==> src/rtl/sha_stream_arbiter.sv <==
`default_nettype none
// ============================================================================
// Module      : sha_stream_arbiter
// Description : Packet-atomic round-robin arbiter sharing one sha224/sha256
//               byte-stream hash core between NREQ requesters. The arbiter
//               locks onto one requester from its first accepted byte until
//               its tlast byte, then re-arbitrates. One registered output
//               stage drives the hash core input.
// Ports       : clk, rstn           clock, asynchronous active-low reset
//               s_tvalid/s_tready   per-requester byte handshake
//               s_tlast/s_tid/...   per-requester last flag, id, byte
//               m_tvalid/m_tready   hash-core byte handshake
//               m_tlast/m_tid/...   hash-core last flag, id, byte
//               m_tsrc              requester index of the current m_* beat
//               busy                high while locked to a requester
// Revision    : 1.0 - initial release
// ============================================================================
module sha_stream_arbiter #(
    parameter  int NREQ = 4,
    parameter  int IDW  = 32,
    localparam int SW   = $clog2(NREQ)
) (
    input  logic                clk,
    input  logic                rstn,
    input  logic [NREQ-1:0]     s_tvalid,
    output logic [NREQ-1:0]     s_tready,
    input  logic [NREQ-1:0]     s_tlast,
    input  logic [NREQ*IDW-1:0] s_tid,
    input  logic [NREQ*8-1:0]   s_tdata,
    output logic                m_tvalid,
    input  logic                m_tready,
    output logic                m_tlast,
    output logic [IDW-1:0]      m_tid,
    output logic [7:0]          m_tdata,
    output logic [SW-1:0]       m_tsrc,
    output logic                busy
);

    typedef enum logic [0:0] {
        ST_IDLE = 1'b0,
        ST_BUSY = 1'b1
    } state_t;

    state_t          state_q, state_d;
    logic [SW-1:0]   gnt_q, gnt_d;
    logic [SW-1:0]   last_q, last_d;
    logic            m_tvalid_q, m_tvalid_d;
    logic            m_tlast_q, m_tlast_d;
    logic [IDW-1:0]  m_tid_q, m_tid_d;
    logic [7:0]      m_tdata_q, m_tdata_d;
    logic [SW-1:0]   m_tsrc_q, m_tsrc_d;

    // Round-robin search: first requesting index strictly after the last grant.
    logic            win_found;
    logic [SW-1:0]   win_idx;
    logic [SW-1:0]   cand;

    always_comb begin
        win_found = 1'b0;
        win_idx   = '0;
        cand      = '0;
        for (int k = 1; k <= NREQ; k++) begin
            cand = SW'((int'(last_q) + k) % NREQ);
            if (!win_found && s_tvalid[cand]) begin
                win_found = 1'b1;
                win_idx   = cand;
            end
        end
    end

    // Lanes of the locked requester.
    logic            sel_tvalid;
    logic            sel_tlast;
    logic [7:0]      sel_tdata;
    logic [IDW-1:0]  sel_tid;
    logic            slot_free;
    logic            accept;

    assign sel_tvalid = s_tvalid[gnt_q];
    assign sel_tlast  = s_tlast[gnt_q];
    assign sel_tdata  = s_tdata[int'(gnt_q)*8 +: 8];
    assign sel_tid    = s_tid[int'(gnt_q)*IDW +: IDW];

    // The output register can take a new byte when empty or draining this cycle.
    assign slot_free  = ~m_tvalid_q | m_tready;

    always_comb begin
        state_d    = state_q;
        gnt_d      = gnt_q;
        last_d     = last_q;
        m_tvalid_d = m_tvalid_q;
        m_tlast_d  = m_tlast_q;
        m_tid_d    = m_tid_q;
        m_tdata_d  = m_tdata_q;
        m_tsrc_d   = m_tsrc_q;
        s_tready   = '0;
        accept     = 1'b0;

        case (state_q)
            ST_IDLE: begin
                if (win_found) begin
                    state_d = ST_BUSY;
                    gnt_d   = win_idx;
                    last_d  = win_idx;
                end
            end
            ST_BUSY: begin
                s_tready[gnt_q] = slot_free;
                accept          = sel_tvalid & slot_free;
                // Lock is held through gaps; only an accepted tlast releases it.
                if (accept && sel_tlast) begin
                    state_d = ST_IDLE;
                end
            end
            default: begin
                state_d = ST_IDLE;
            end
        endcase

        // The output stage keeps draining in IDLE so the tlast beat can leave.
        if (accept) begin
            m_tvalid_d = 1'b1;
            m_tlast_d  = sel_tlast;
            m_tid_d    = sel_tid;
            m_tdata_d  = sel_tdata;
            m_tsrc_d   = gnt_q;
        end else if (m_tready) begin
            m_tvalid_d = 1'b0;
        end
    end

    always_ff @(posedge clk or negedge rstn) begin
        if (!rstn) begin
            state_q    <= ST_IDLE;
            gnt_q      <= '0;
            last_q     <= SW'(NREQ - 1);
            m_tvalid_q <= 1'b0;
            m_tlast_q  <= 1'b0;
            m_tid_q    <= '0;
            m_tdata_q  <= '0;
            m_tsrc_q   <= '0;
        end else begin
            state_q    <= state_d;
            gnt_q      <= gnt_d;
            last_q     <= last_d;
            m_tvalid_q <= m_tvalid_d;
            m_tlast_q  <= m_tlast_d;
            m_tid_q    <= m_tid_d;
            m_tdata_q  <= m_tdata_d;
            m_tsrc_q   <= m_tsrc_d;
        end
    end

    assign m_tvalid = m_tvalid_q;
    assign m_tlast  = m_tlast_q;
    assign m_tid    = m_tid_q;
    assign m_tdata  = m_tdata_q;
    assign m_tsrc   = m_tsrc_q;
    assign busy     = (state_q == ST_BUSY);

endmodule
`default_nettype wire
==> config.mk <==
export PLATFORM = asap7
export DESIGN_NAME = sha_stream_arbiter
export DESIGN_NICKNAME = d
export VERILOG_FILES = /design/src/rtl/sha_stream_arbiter.sv
export SDC_FILE = /design/constraint.sdc
export NUM_CORES = 1
export LEC_CHECK = 0
export BUFFER_PORTS_ARGS = -buffer_cell BUFx3_ASAP7_75t_R
export CELL_PAD_IN_SITES_DETAIL_PLACEMENT = 1
export CELL_PAD_IN_SITES_GLOBAL_PLACEMENT = 1
export CORE_MARGIN = 1
export CORE_UTILIZATION = 31
export CORNER = BC
export DETAILED_ROUTE_END_ITERATION = 10
export GPL_TIMING_DRIVEN = 0
export PLACE_DENSITY_LB_ADDON = 0.1
export SLEW_MARGIN = 10
export SYNTH_ARGS = -nofsm -noshare
export SYNTH_HDL_FRONTEND = slang
export SYNTH_SLANG_ARGS = --single-unit
export TNS_END_PERCENT = 10
==> constraint.sdc <==
# times in ps, capacitances in fF
create_clock -name clk -period 180 [get_ports clk]
set_clock_uncertainty 5 [all_clocks]
set_input_delay 9 -clock clk [delete_from_list [all_inputs] [get_ports clk]]
set_output_delay 9 -clock clk [all_outputs]
set_load 0.5 [all_outputs]
==> flow_summary.json, run 1 <==
{
  "nFillCells": 1479,
  "crit_path_frequent_cell": "BUFx6f",
  "num_vias": 6443,
  "viasPerCell": 6.07,
  "worstPathMaxFanout": 10,
  "initial_core_util_pct": 31.8,
  "yosys_warnings": 1,
  "hold_violations": 0,
  "remaining_drc_errors": 0,
  "start_kind": "register",
  "crit_chain": "BUFx6f -> NAND2x1 -> OA211x2 -> OR4x1 -> BUFx6f -> BUFx6f -> OR3x1 -> OAI21x1",
  "grt.total_usage_pct": 10.9,
  "wl_m2_um": 768,
  "final-seq-area_um2": 18.6,
  "grt_pass1_wl_mm": 3.32,
  "slowest_stage": "DFFASRHQNx1",
  "firstDrtPassIters": 4,
  "rows": 49,
  "cts_buffers": 5,
  "multi_input_area_um2": 28.9,
  "die_y_um": 15.5,
  "highest_layer": "M5",
  "postSynthCellCount": 509,
  "fin_tns_setup_ps": -1510,
  "hold_class": "input pin to register",
  "synthToLayoutAreaGrowth_pct": 67.9,
  "routed_wl_mm": 2.18,
  "clock_tree.buffer_depth": 2,
  "fmax_mhz": 4640,
  "slew_violations": 0,
  "holdWs_ps": 1.38,
  "dp_slack_ps": -44.2,
  "cts_tree": "done",
  "drv_cap": 0,
  "coreArea_um2": 179,
  "ir_drop_v": 0.0110,
  "crit_family": "simple AND/OR/NAND/NOR gates",
  "grt_max_degree": 48,
  "drt_iter0_drc": 79,
  "htreeDepth": 2,
  "final_net_count": 1134,
  "path_class": "register to register",
  "antenna_cells": 0,
  "slowest_delay_ps": 48,
  "ys_ff_latch": 49,
  "insertion_delay_ps": 44,
  "wl_m3_mm": 1.07,
  "grt_overflow": 0,
  "arrival_ps": 241,
  "required_ps": 205,
  "grt_pass1_vias": 6544,
  "violations": "negative setup slack",
  "max_slew_margin_pct": 45.3,
  "io_pins": 220,
  "dp_hpwl_mm": 1.52,
  "wl_per_cell_um": 2.05,
  "tightestPinTransition_ps": 175,
  "wl_m4_um": 199,
  "portBuffers": 219,
  "setup_ws_ps": -35.6,
  "fin_crit_sh_pct": 120,
  "status": "finished with violations",
  "die_x_um": 15.5,
  "place.gp.congestion": 0.554,
  "power.total_mw": 3.82,
  "cp_num_buf_inv": 3,
  "cts_sinks": 49,
  "drive_gt1_share_pct": 56.3,
  "die_area_um2": 241,
  "layout_min_cycle_time_ps": 216,
  "syn_area_per_cell_um2": 0.112,
  "end_kind": "register",
  "ant_nets": 0,
  "clockRootBuffer": "BUFx4",
  "p_per_area_nw_per_um2": 40100,
  "rsz0062_at_grt": "true",
  "synth_seq_area_share_pct": 32.7,
  "clk_pin_slew_ps": 20,
  "setup_violations": 49,
  "power_leakage_nw": 53.2,
  "yosys.cell_types.count": 23,
  "syn_area_um2": 56.8
}
==> metrics by stage <==
| stage | instance area (um2) | utilization (%) | instances |
|---|---|---|---|
| after floorplan | 58.9 | - | 557 |
| after global placement | 80.9 | 45.3 | 874 |
| after detailed placement | 80.9 | 45.3 | 874 |
| after CTS | 95.3 | 53.4 | 1062 |
| after global routing | 95.3 | 53.4 | 1062 |
| final | 95.3 | 53.4 | 1062 |
==> logic make-up after synthesis <==
group,count (synthesis),share of synthesized area [%]
other,1,0.0770
buffers and inverters,175,16.3
flip-flops,49,32.7
AND/OR/NAND/NOR,143,22.1
AO/OA/AOI/OAI,141,28.8
==> registers in the layout, summed over array words and instances (netlist names) <==
name / count
busy: 1
gnt_q: 2
last_q: 2
m_tdata: 8
m_tid: 32
m_tlast: 1
m_tsrc: 2
m_tvalid: 1
==> per-layer routing <==
metal  track usage, %  up-vias
M4               3.78      141
M1                  -     2493
M5               4.38        0
M7                  0        -
M2               21.6     3430
M6                  0        0
M3               23.0      379
==> final cells by class <==
| type | count | share of cell area (%) |
|---|---|---|
| Timing Repair Buffer | 399 | 34.1 |
| Sequential cell | 49 | 19.5 |
| Clock buffer | 8 | 0.765 |
| Buffer | 38 | 3.78 |
| Multi-Input combinational cell | 284 | 30.3 |
| Tap cell | 98 | 3.00 |
| Inverter | 137 | 6.33 |
| Tie cell | 49 | 2.25 |
==> where the power goes <==
part | switching (mW) | leakage, nW | internal, mW
clock network | 0.131 | 0.511 | 0.0883
registers | 0.163 | 5.69 | 0.729
logic | 1.27 | 47.0 | 1.45
==> worst reg2reg max path, stage delays in order, from the launching register on <==
cell and delay, ps:
DFFASRHQNx1 48, BUFx6f 18, NAND2x1 7, OA211x2 25
OR4x1 29, BUFx6f 18, BUFx6f 21, OR3x1 25
OAI21x1 7
==> synthesized netlist by cell type <==
| master | instances | area (um2) |
|---|---|---|
| AOI22x1 | 1 | 0.146 |
| AND3x1 | 3 | 0.262 |
| OR3x1 | 44 | 3.85 |
| OA211x2 | 86 | 10.0 |
| BUFx2 | 28 | 2.04 |
| BUFx3 | 4 | 0.350 |
| DFFASRHQNx1 | 49 | 18.6 |
| NAND2x1 | 85 | 7.44 |
| AND2x2 | 2 | 0.175 |
| INVx1 | 136 | 5.95 |
| OR4x1 | 3 | 0.306 |
| AOI21x1 | 1 | 0.117 |
| TIEHIx1 | 1 | 0.0437 |
| BUFx6f | 5 | 0.729 |
| OA21x2 | 4 | 0.408 |
| AO22x1 | 1 | 0.131 |
| AO32x1 | 1 | 0.117 |
| OR2x2 | 4 | 0.350 |
| OAI21x1 | 44 | 5.13 |
| NOR2x1 | 2 | 0.175 |
| BUFx4f | 1 | 0.117 |
| INVx3 | 1 | 0.0729 |
| AO21x1 | 3 | 0.262 |
==> layout by cell type (no fill, tap or decap) <==
| cell type | count |
|---|---|
| AO32x1 | 1 |
| BUFx4f | 1 |
| OA21x2 | 4 |
| AND3x1 | 3 |
| AOI21x1 | 1 |
| OR3x1 | 44 |
| NAND2x1 | 85 |
| OR4x1 | 3 |
| BUFx6f | 12 |
| DFFASRHQNx1 | 49 |
| AO21x1 | 3 |
| AO22x1 | 1 |
| TIEHIx1 | 49 |
| BUFx4 | 5 |
| BUFx2 | 200 |
| OR2x2 | 4 |
| NOR2x1 | 2 |
| OAI21x1 | 44 |
| AOI22x1 | 1 |
| INVx1 | 135 |
| OA211x2 | 86 |
| INVx2 | 1 |
| INVx3 | 1 |
| AND2x2 | 2 |
| BUFx3 | 227 |
==> worst paths after layout <==
kind / start / to / slack (ps) / cells after the start
worst max-delay path: gnt_q[1] / m_tid[23] / -36 / 8
worst min-delay path: s_tlast[0] / m_tlast / 1 / 5
worst max register to register: gnt_q[1] / m_tid[23] / -36 / 8
worst min register to register: m_tdata[3] / m_tdata[3] / 33 / 1
max in group asynchronous: rstn / gnt_q[0] / 87 / 6
min in group asynchronous: rstn / last_q[1] / 13 / 6
==> timing repair <==
item | in CTS | in global routing
endpoints found under the setup margin | 49 | 49
setup buffers | 6 | 0
pin swaps | 0 | 1
resized for setup | 15 | 1
hold buffers | 174 | 0
hold endpoints to repair | 95 | 0
Power figures use the tool's default switching activity.
==> run 2: changes to the inputs <==
--- a/config.mk
+++ b/config.mk
@@ -6,14 +6,15 @@
 export NUM_CORES = 1
 export LEC_CHECK = 0
 export BUFFER_PORTS_ARGS = -buffer_cell BUFx3_ASAP7_75t_R
-export CELL_PAD_IN_SITES_DETAIL_PLACEMENT = 1
-export CELL_PAD_IN_SITES_GLOBAL_PLACEMENT = 1
+export CELL_PAD_IN_SITES_DETAIL_PLACEMENT = 0
+export CELL_PAD_IN_SITES_GLOBAL_PLACEMENT = 2
 export CORE_MARGIN = 1
-export CORE_UTILIZATION = 31
+export CORE_UTILIZATION = 25
 export CORNER = BC
 export DETAILED_ROUTE_END_ITERATION = 10
 export GPL_TIMING_DRIVEN = 0
 export PLACE_DENSITY_LB_ADDON = 0.1
+export RECOVER_POWER = 100
 export SLEW_MARGIN = 10
 export SYNTH_ARGS = -nofsm -noshare
 export SYNTH_HDL_FRONTEND = slang
==> run 2 against run 1 <==
The run still ends with negative setup slack unresolved. Critical endpoint is now m_tid[16]. Non-clock buffer count rose by 3. Total power rose by 0.82%. Utilization fell by 10 points. Combinational power barely moved. Flip-flop and latch count did not move. Setup slack got worse by 1.4 ps. Largest power group unchanged. Global-route usage fell by 2.2 points. Sequential power barely moved. Critical path depth fell by 1. Hold slack improved by 3.5 ps.
==> flow_summary.json, run 2 (synthesized netlist as in run 1, its figures left out) <==
{
  "clk_pin_slew_ps": 21,
  "power.switching_mw": 1.57,
  "worstPathMaxFanout": 10,
  "io_pins": 220,
  "htreeDepth": 2,
  "grt_overflow": 0,
  "final_common_cell": "BUFx2",
  "setup_ws_ps": -37.0,
  "insertion_delay_ps": 44,
  "antenna_cells": 0,
  "rsz0062_at_grt": "true",
  "hold_violations": 0,
  "pwr-share-seq_pct": 23.2,
  "routed_wl_mm": 2.06,
  "cts_buffers": 5,
  "drive_gt1_share_pct": 56.6,
  "max_slew_margin_pct": 46.3,
  "drt_iter0_drc": 74,
  "status": "finished with violations",
  "die_area_um2": 291,
  "end_kind": "register",
  "grt.total_usage_pct": 8.62,
  "cts_sinks": 49,
  "holdWs_ps": 4.89,
  "top_usage_layer": "M3",
  "internal_power_mw": 2.29,
  "coreArea_um2": 223,
  "viasPerCell": 5.86,
  "remaining_drc_errors": 0,
  "num_vias": 6310,
  "placedCellCount": 886,
  "clockPowerShare_pct": 7.4,
  "power_leakage_nw": 53.2,
  "instances_no_fill": 1077,
  "clock_tree.buffer_depth": 2,
  "place.gp.congestion": 0.546,
  "slew_violations": 0,
  "start_kind": "register",
  "nFillCells": 1275,
  "layout_min_cycle_time_ps": 217,
  "fin_crit_sh_pct": 121,
  "setup_violations": 49,
  "rows": 55,
  "use_m2_pct": 17.4,
  "final_cell_mix": "BUFx2 (246), BUFx3 (178), INVx1 (134), OA211x2 (86), NAND2x1 (85)",
  "grtUsagem3_pct": 18.2,
  "drv_cap": 0,
  "cts_tree": "done",
  "largest_reg_flops": 32,
  "grt_pass1_vias": 6602,
  "initial_core_util_pct": 25.5,
  "comb_power_share_pct": 69.4,
  "arrival_ps": 244,
  "dp_hpwl_mm": 1.54,
  "power.total_mw": 3.86,
  "die_y_um": 17.1,
  "grtUsagem4_pct": 3.04,
  "swShare_pct": 40.6,
  "fmax_mhz": 4610,
  "grt_pass1_wl_mm": 3.14,
  "final_net_count": 1137,
  "clockRootBuffer": "BUFx4",
  "die_x_um": 17.1,
  "tightestPinTransition_ps": 172,
  "dp_slack_ps": -44.0,
  "p_per_area_nw_per_um2": 40200,
  "path_class": "register to register",
  "wl_per_cell_um": 1.92,
  "portBuffers": 219,
  "hold_class": "input pin to register",
  "ir_drop_v": 0.00803,
  "ant_nets": 0,
  "grt_max_degree": 48,
  "firstDrtPassIters": 4,
  "violations": "negative setup slack",
  "required_ps": 207,
  "final_util_pct": 43.0,
  "synthToLayoutAreaGrowth_pct": 69.0
}
run 2: cell types whose count changed in the layout (fill, tap and decap cells not counted), sizes merged:
| cell | previous run | this run |
|---|---|---|
| BUF | 445 | 448 |
run 2: area by class of cell:
type | instances | area [um2] | share of cell area [%]
Timing Repair Buffer | 402 | 32.1 | 33.4
Multi-Input combinational cell | 284 | 28.9 | 30.1
Sequential cell | 49 | 18.6 | 19.4
Inverter | 137 | 6.05 | 6.31
Buffer | 38 | 3.94 | 4.10
Tap cell | 110 | 3.21 | 3.34
Tie cell | 49 | 2.14 | 2.23
Clock buffer | 8 | 1.05 | 1.09
run 2: worst max-delay path, stage by stage, from the launching register on:
cell and delay [ps]:
DFFASRHQNx1 48, BUFx6f 20, OA211x2 28, OR4x1 29, BUFx6f 18, BUFx6f 19, OR3x1 24, OAI21x1 7
run 2: per-stage QoR:
stage | setup TNS (ps) | area, um2
CTS | -1485 | 96.2
floorplan | -812 | 58.9
global route | -1831 | 95.9
finish | -1568 | 95.9
global placement | -1735 | 81.3
detailed placement | -1809 | 81.3
run 2: final timing paths:
path | to | cells past startpoint | slack, ps | from
worst max-delay path | m_tid[16] | 7 | -37 | gnt_q[0]
worst min-delay path | m_tid[19] | 6 | 5 | s_tid[115]
worst max register to register | m_tid[16] | 7 | -37 | gnt_q[0]
worst min register to register | m_tid[12] | 1 | 33 | m_tid[12]
max in group asynchronous | m_tid[3] | 6 | 86 | rstn
min in group asynchronous | last_q[1] | 6 | 11 | rstn
run 2: timing repair:
item                                    4_1_cts  5_1_grt
gates resized for setup                      18        7
cloned                                        0        1
endpoints found under the setup margin       49       49
hold endpoints to repair                     95        0
hold buffers                                177        0
pin swaps                                     1        1
setup buffers                                 4        1
run 2: per-layer routing:
layer,routed length (um),up-vias
M1,-,2499
M2,754,3298
M3,994,380
M4,183,133
M5,131,0
M6,0,0
M7,0,-
run 2: power groups by stage:
stage,clock network [mW],registers [mW],logic [mW]
final,0.284,0.894,2.68
after global routing,0.305,0.908,2.83
after CTS,0.292,0.895,2.75
after detailed placement,0,0.908,2.56
after global placement,0,0.905,2.55
after floorplan,0,0.888,1.85
==> run 3: changes to the inputs <==
--- a/config.mk
+++ b/config.mk
@@ -14,7 +14,6 @@
 export DETAILED_ROUTE_END_ITERATION = 10
 export GPL_TIMING_DRIVEN = 0
 export PLACE_DENSITY_LB_ADDON = 0.1
-export RECOVER_POWER = 100
 export SLEW_MARGIN = 10
 export SYNTH_ARGS = -nofsm -noshare
 export SYNTH_HDL_FRONTEND = slang
==> run 3 against run 2 <==
The flow still finishes with violations (negative setup slack). Combinational power is 3% higher. Via count about the same. Fmax barely moved. Global-route usage stayed put. First-iteration DRC count up 9.5%. Largest power group unchanged.
==> flow_summary.json, run 3 (synthesized netlist as in run 1, its figures left out) <==
{
  "slowest_delay_ps": 48,
  "final_common_cell": "BUFx3",
  "clockRootBuffer": "BUFx4",
  "hold_violations": 0,
  "die_x_um": 17.1,
  "final_net_count": 1137,
  "remaining_drc_errors": 0,
  "grt_pass1_wl_mm": 3.14,
  "cts_buffers": 5,
  "rsz0062_at_grt": "true",
  "firstDrtPassIters": 4,
  "io_pins": 220,
  "clockPowerShare_pct": 7.2,
  "pwr-share-seq_pct": 22.7,
  "grt_pass1_vias": 6602,
  "violations": "negative setup slack",
  "num_vias": 6314,
  "layout_min_cycle_time_ps": 217,
  "synthToLayoutAreaGrowth_pct": 70.1,
  "largest_reg_flops": 32,
  "cts_tree": "done",
  "ant_nets": 0,
  "clock_tree.buffer_depth": 2,
  "start_kind": "register",
  "clk_pin_slew_ps": 21,
  "reg2reg_slack_ps": -37,
  "wl_per_cell_um": 1.92,
  "p_per_area_nw_per_um2": 40700,
  "path_class": "register to register",
  "slowest_stage": "DFFASRHQNx1",
  "setup_ws_ps": -36.8,
  "slew_violations": 0,
  "min-delay-start": "s_tid[115]",
  "crit_chain": "BUFx6f -> NAND2x1 -> OA211x2 -> OR4x1 -> BUFx6f -> BUFx6f -> OR3x1 -> OAI21x1",
  "grt_max_degree": 48,
  "htreeDepth": 2,
  "antenna_cells": 0,
  "cts_sinks": 49,
  "drt_iter0_drc": 81,
  "die_y_um": 17.1,
  "rows": 55,
  "worstPathMaxFanout": 10,
  "hold_depth": 6,
  "power.switching_mw": 1.57,
  "insertion_delay_ps": 44,
  "initial_core_util_pct": 25.5,
  "power.total_mw": 3.93,
  "required_ps": 207,
  "dp_hpwl_mm": 1.54,
  "r2r-end": "m_tid[16]",
  "fin_crit_sh_pct": 120,
  "comb_power_share_pct": 70.0,
  "setup_violations": 49,
  "grt.total_usage_pct": 8.62,
  "hold_end": "m_tid[19]",
  "final_cell_mix": "BUFx3 (224), BUFx2 (200), INVx1 (134), OA211x2 (86), NAND2x1 (85)",
  "routed_wl_mm": 2.07,
  "tightestPinTransition_ps": 176,
  "status": "finished with violations",
  "portBuffers": 219,
  "rr_startpoint": "gnt_q[1]",
  "die_area_um2": 291,
  "ir_drop_v": 0.00860,
  "power_leakage_nw": 54.2,
  "grt_overflow": 0,
  "crit_path_frequent_cell": "BUFx6f",
  "drv_cap": 0,
  "max_slew_margin_pct": 44.9,
  "end_kind": "register",
  "r2r_cells": 8,
  "internal_power_mw": 2.36,
  "swShare_pct": 40.0,
  "place.gp.congestion": 0.546,
  "arrival_ps": 244,
  "fmax_mhz": 4610,
  "drive_gt1_share_pct": 56.6,
  "fin_tns_setup_ps": -1567,
  "viasPerCell": 5.86,
  "coreArea_um2": 223,
  "hold_class": "input pin to register"
}
[run 3: critical path, delay by kind of cell (launching register included)]
family          cells  cell delay, ps
simple gates        3              58
buf+inv             3              55
flops               1              48
compound gates      2              31
[run 3: layout make-up]
class / count / area [um2]
Tie cell: 49 / 2.14
Inverter: 137 / 6.05
Multi-Input combinational cell: 284 / 28.9
Sequential cell: 49 / 18.6
Timing Repair Buffer: 402 / 32.7
Buffer: 38 / 3.94
Fill cell: 1250 / 126
Tap cell: 110 / 3.21
Clock buffer: 8 / 1.05
[run 3: worst max-delay path by stage]
stage	start	end
2_1_floorplan	gnt_q[1]	m_tdata[0]
3_3_place_gp	gnt_q[0]	m_tid[27]
3_5_place_dp	gnt_q[0]	m_tid[27]
4_1_cts	gnt_q[1]	m_tid[27]
5_1_grt	gnt_q[1]	m_tid[27]
6_report	gnt_q[1]	m_tid[16]
[run 3: through the flow]
stage                     cells  cell area [um2]  worst slack, ps  util [%]  hold slack (ps)
after floorplan             557             58.9            -19.8         -            -21.8
after global placement      886             81.3            -42.6      36.5             22.3
after detailed placement    886             81.3            -44.0      36.5             23.7
after CTS                  1075             96.2            -34.8      43.2             2.84
after global routing       1077             96.6            -41.4      43.3             2.41
final                      1077             96.6            -36.8      43.3             5.01
[run 3: metal layers]
| metal | track usage, % | vias to the layer above | wire (um) |
|---|---|---|---|
| M2 | 17.4 | 3293 | 749 |
| M6 | 0 | 0 | 0 |
| M5 | 3.28 | 0 | 133 |
| M7 | 0 | - | 0 |
| M4 | 3.04 | 135 | 185 |
| M1 | - | 2499 | - |
| M3 | 18.2 | 387 | 997 |
[run 3: power by group through the flow]
stage,Sequential [mW],Combinational [mW],Clock [mW]
2_1_floorplan,0.888,1.85,0
3_3_place_gp,0.905,2.55,0
3_5_place_dp,0.908,2.56,0
4_1_cts,0.895,2.75,0.292
5_1_grt,0.908,2.91,0.305
6_report,0.894,2.75,0.284
[run 3: what timing repair did]
item                                    CTS  global route
endpoints found under the setup margin   49            49
resized for setup                        18             7
pin swaps                                 1             1
hold buffers                            177             0
setup buffers                             4             1
endpoints found under the hold margin    95             0
cloned                                    0             1
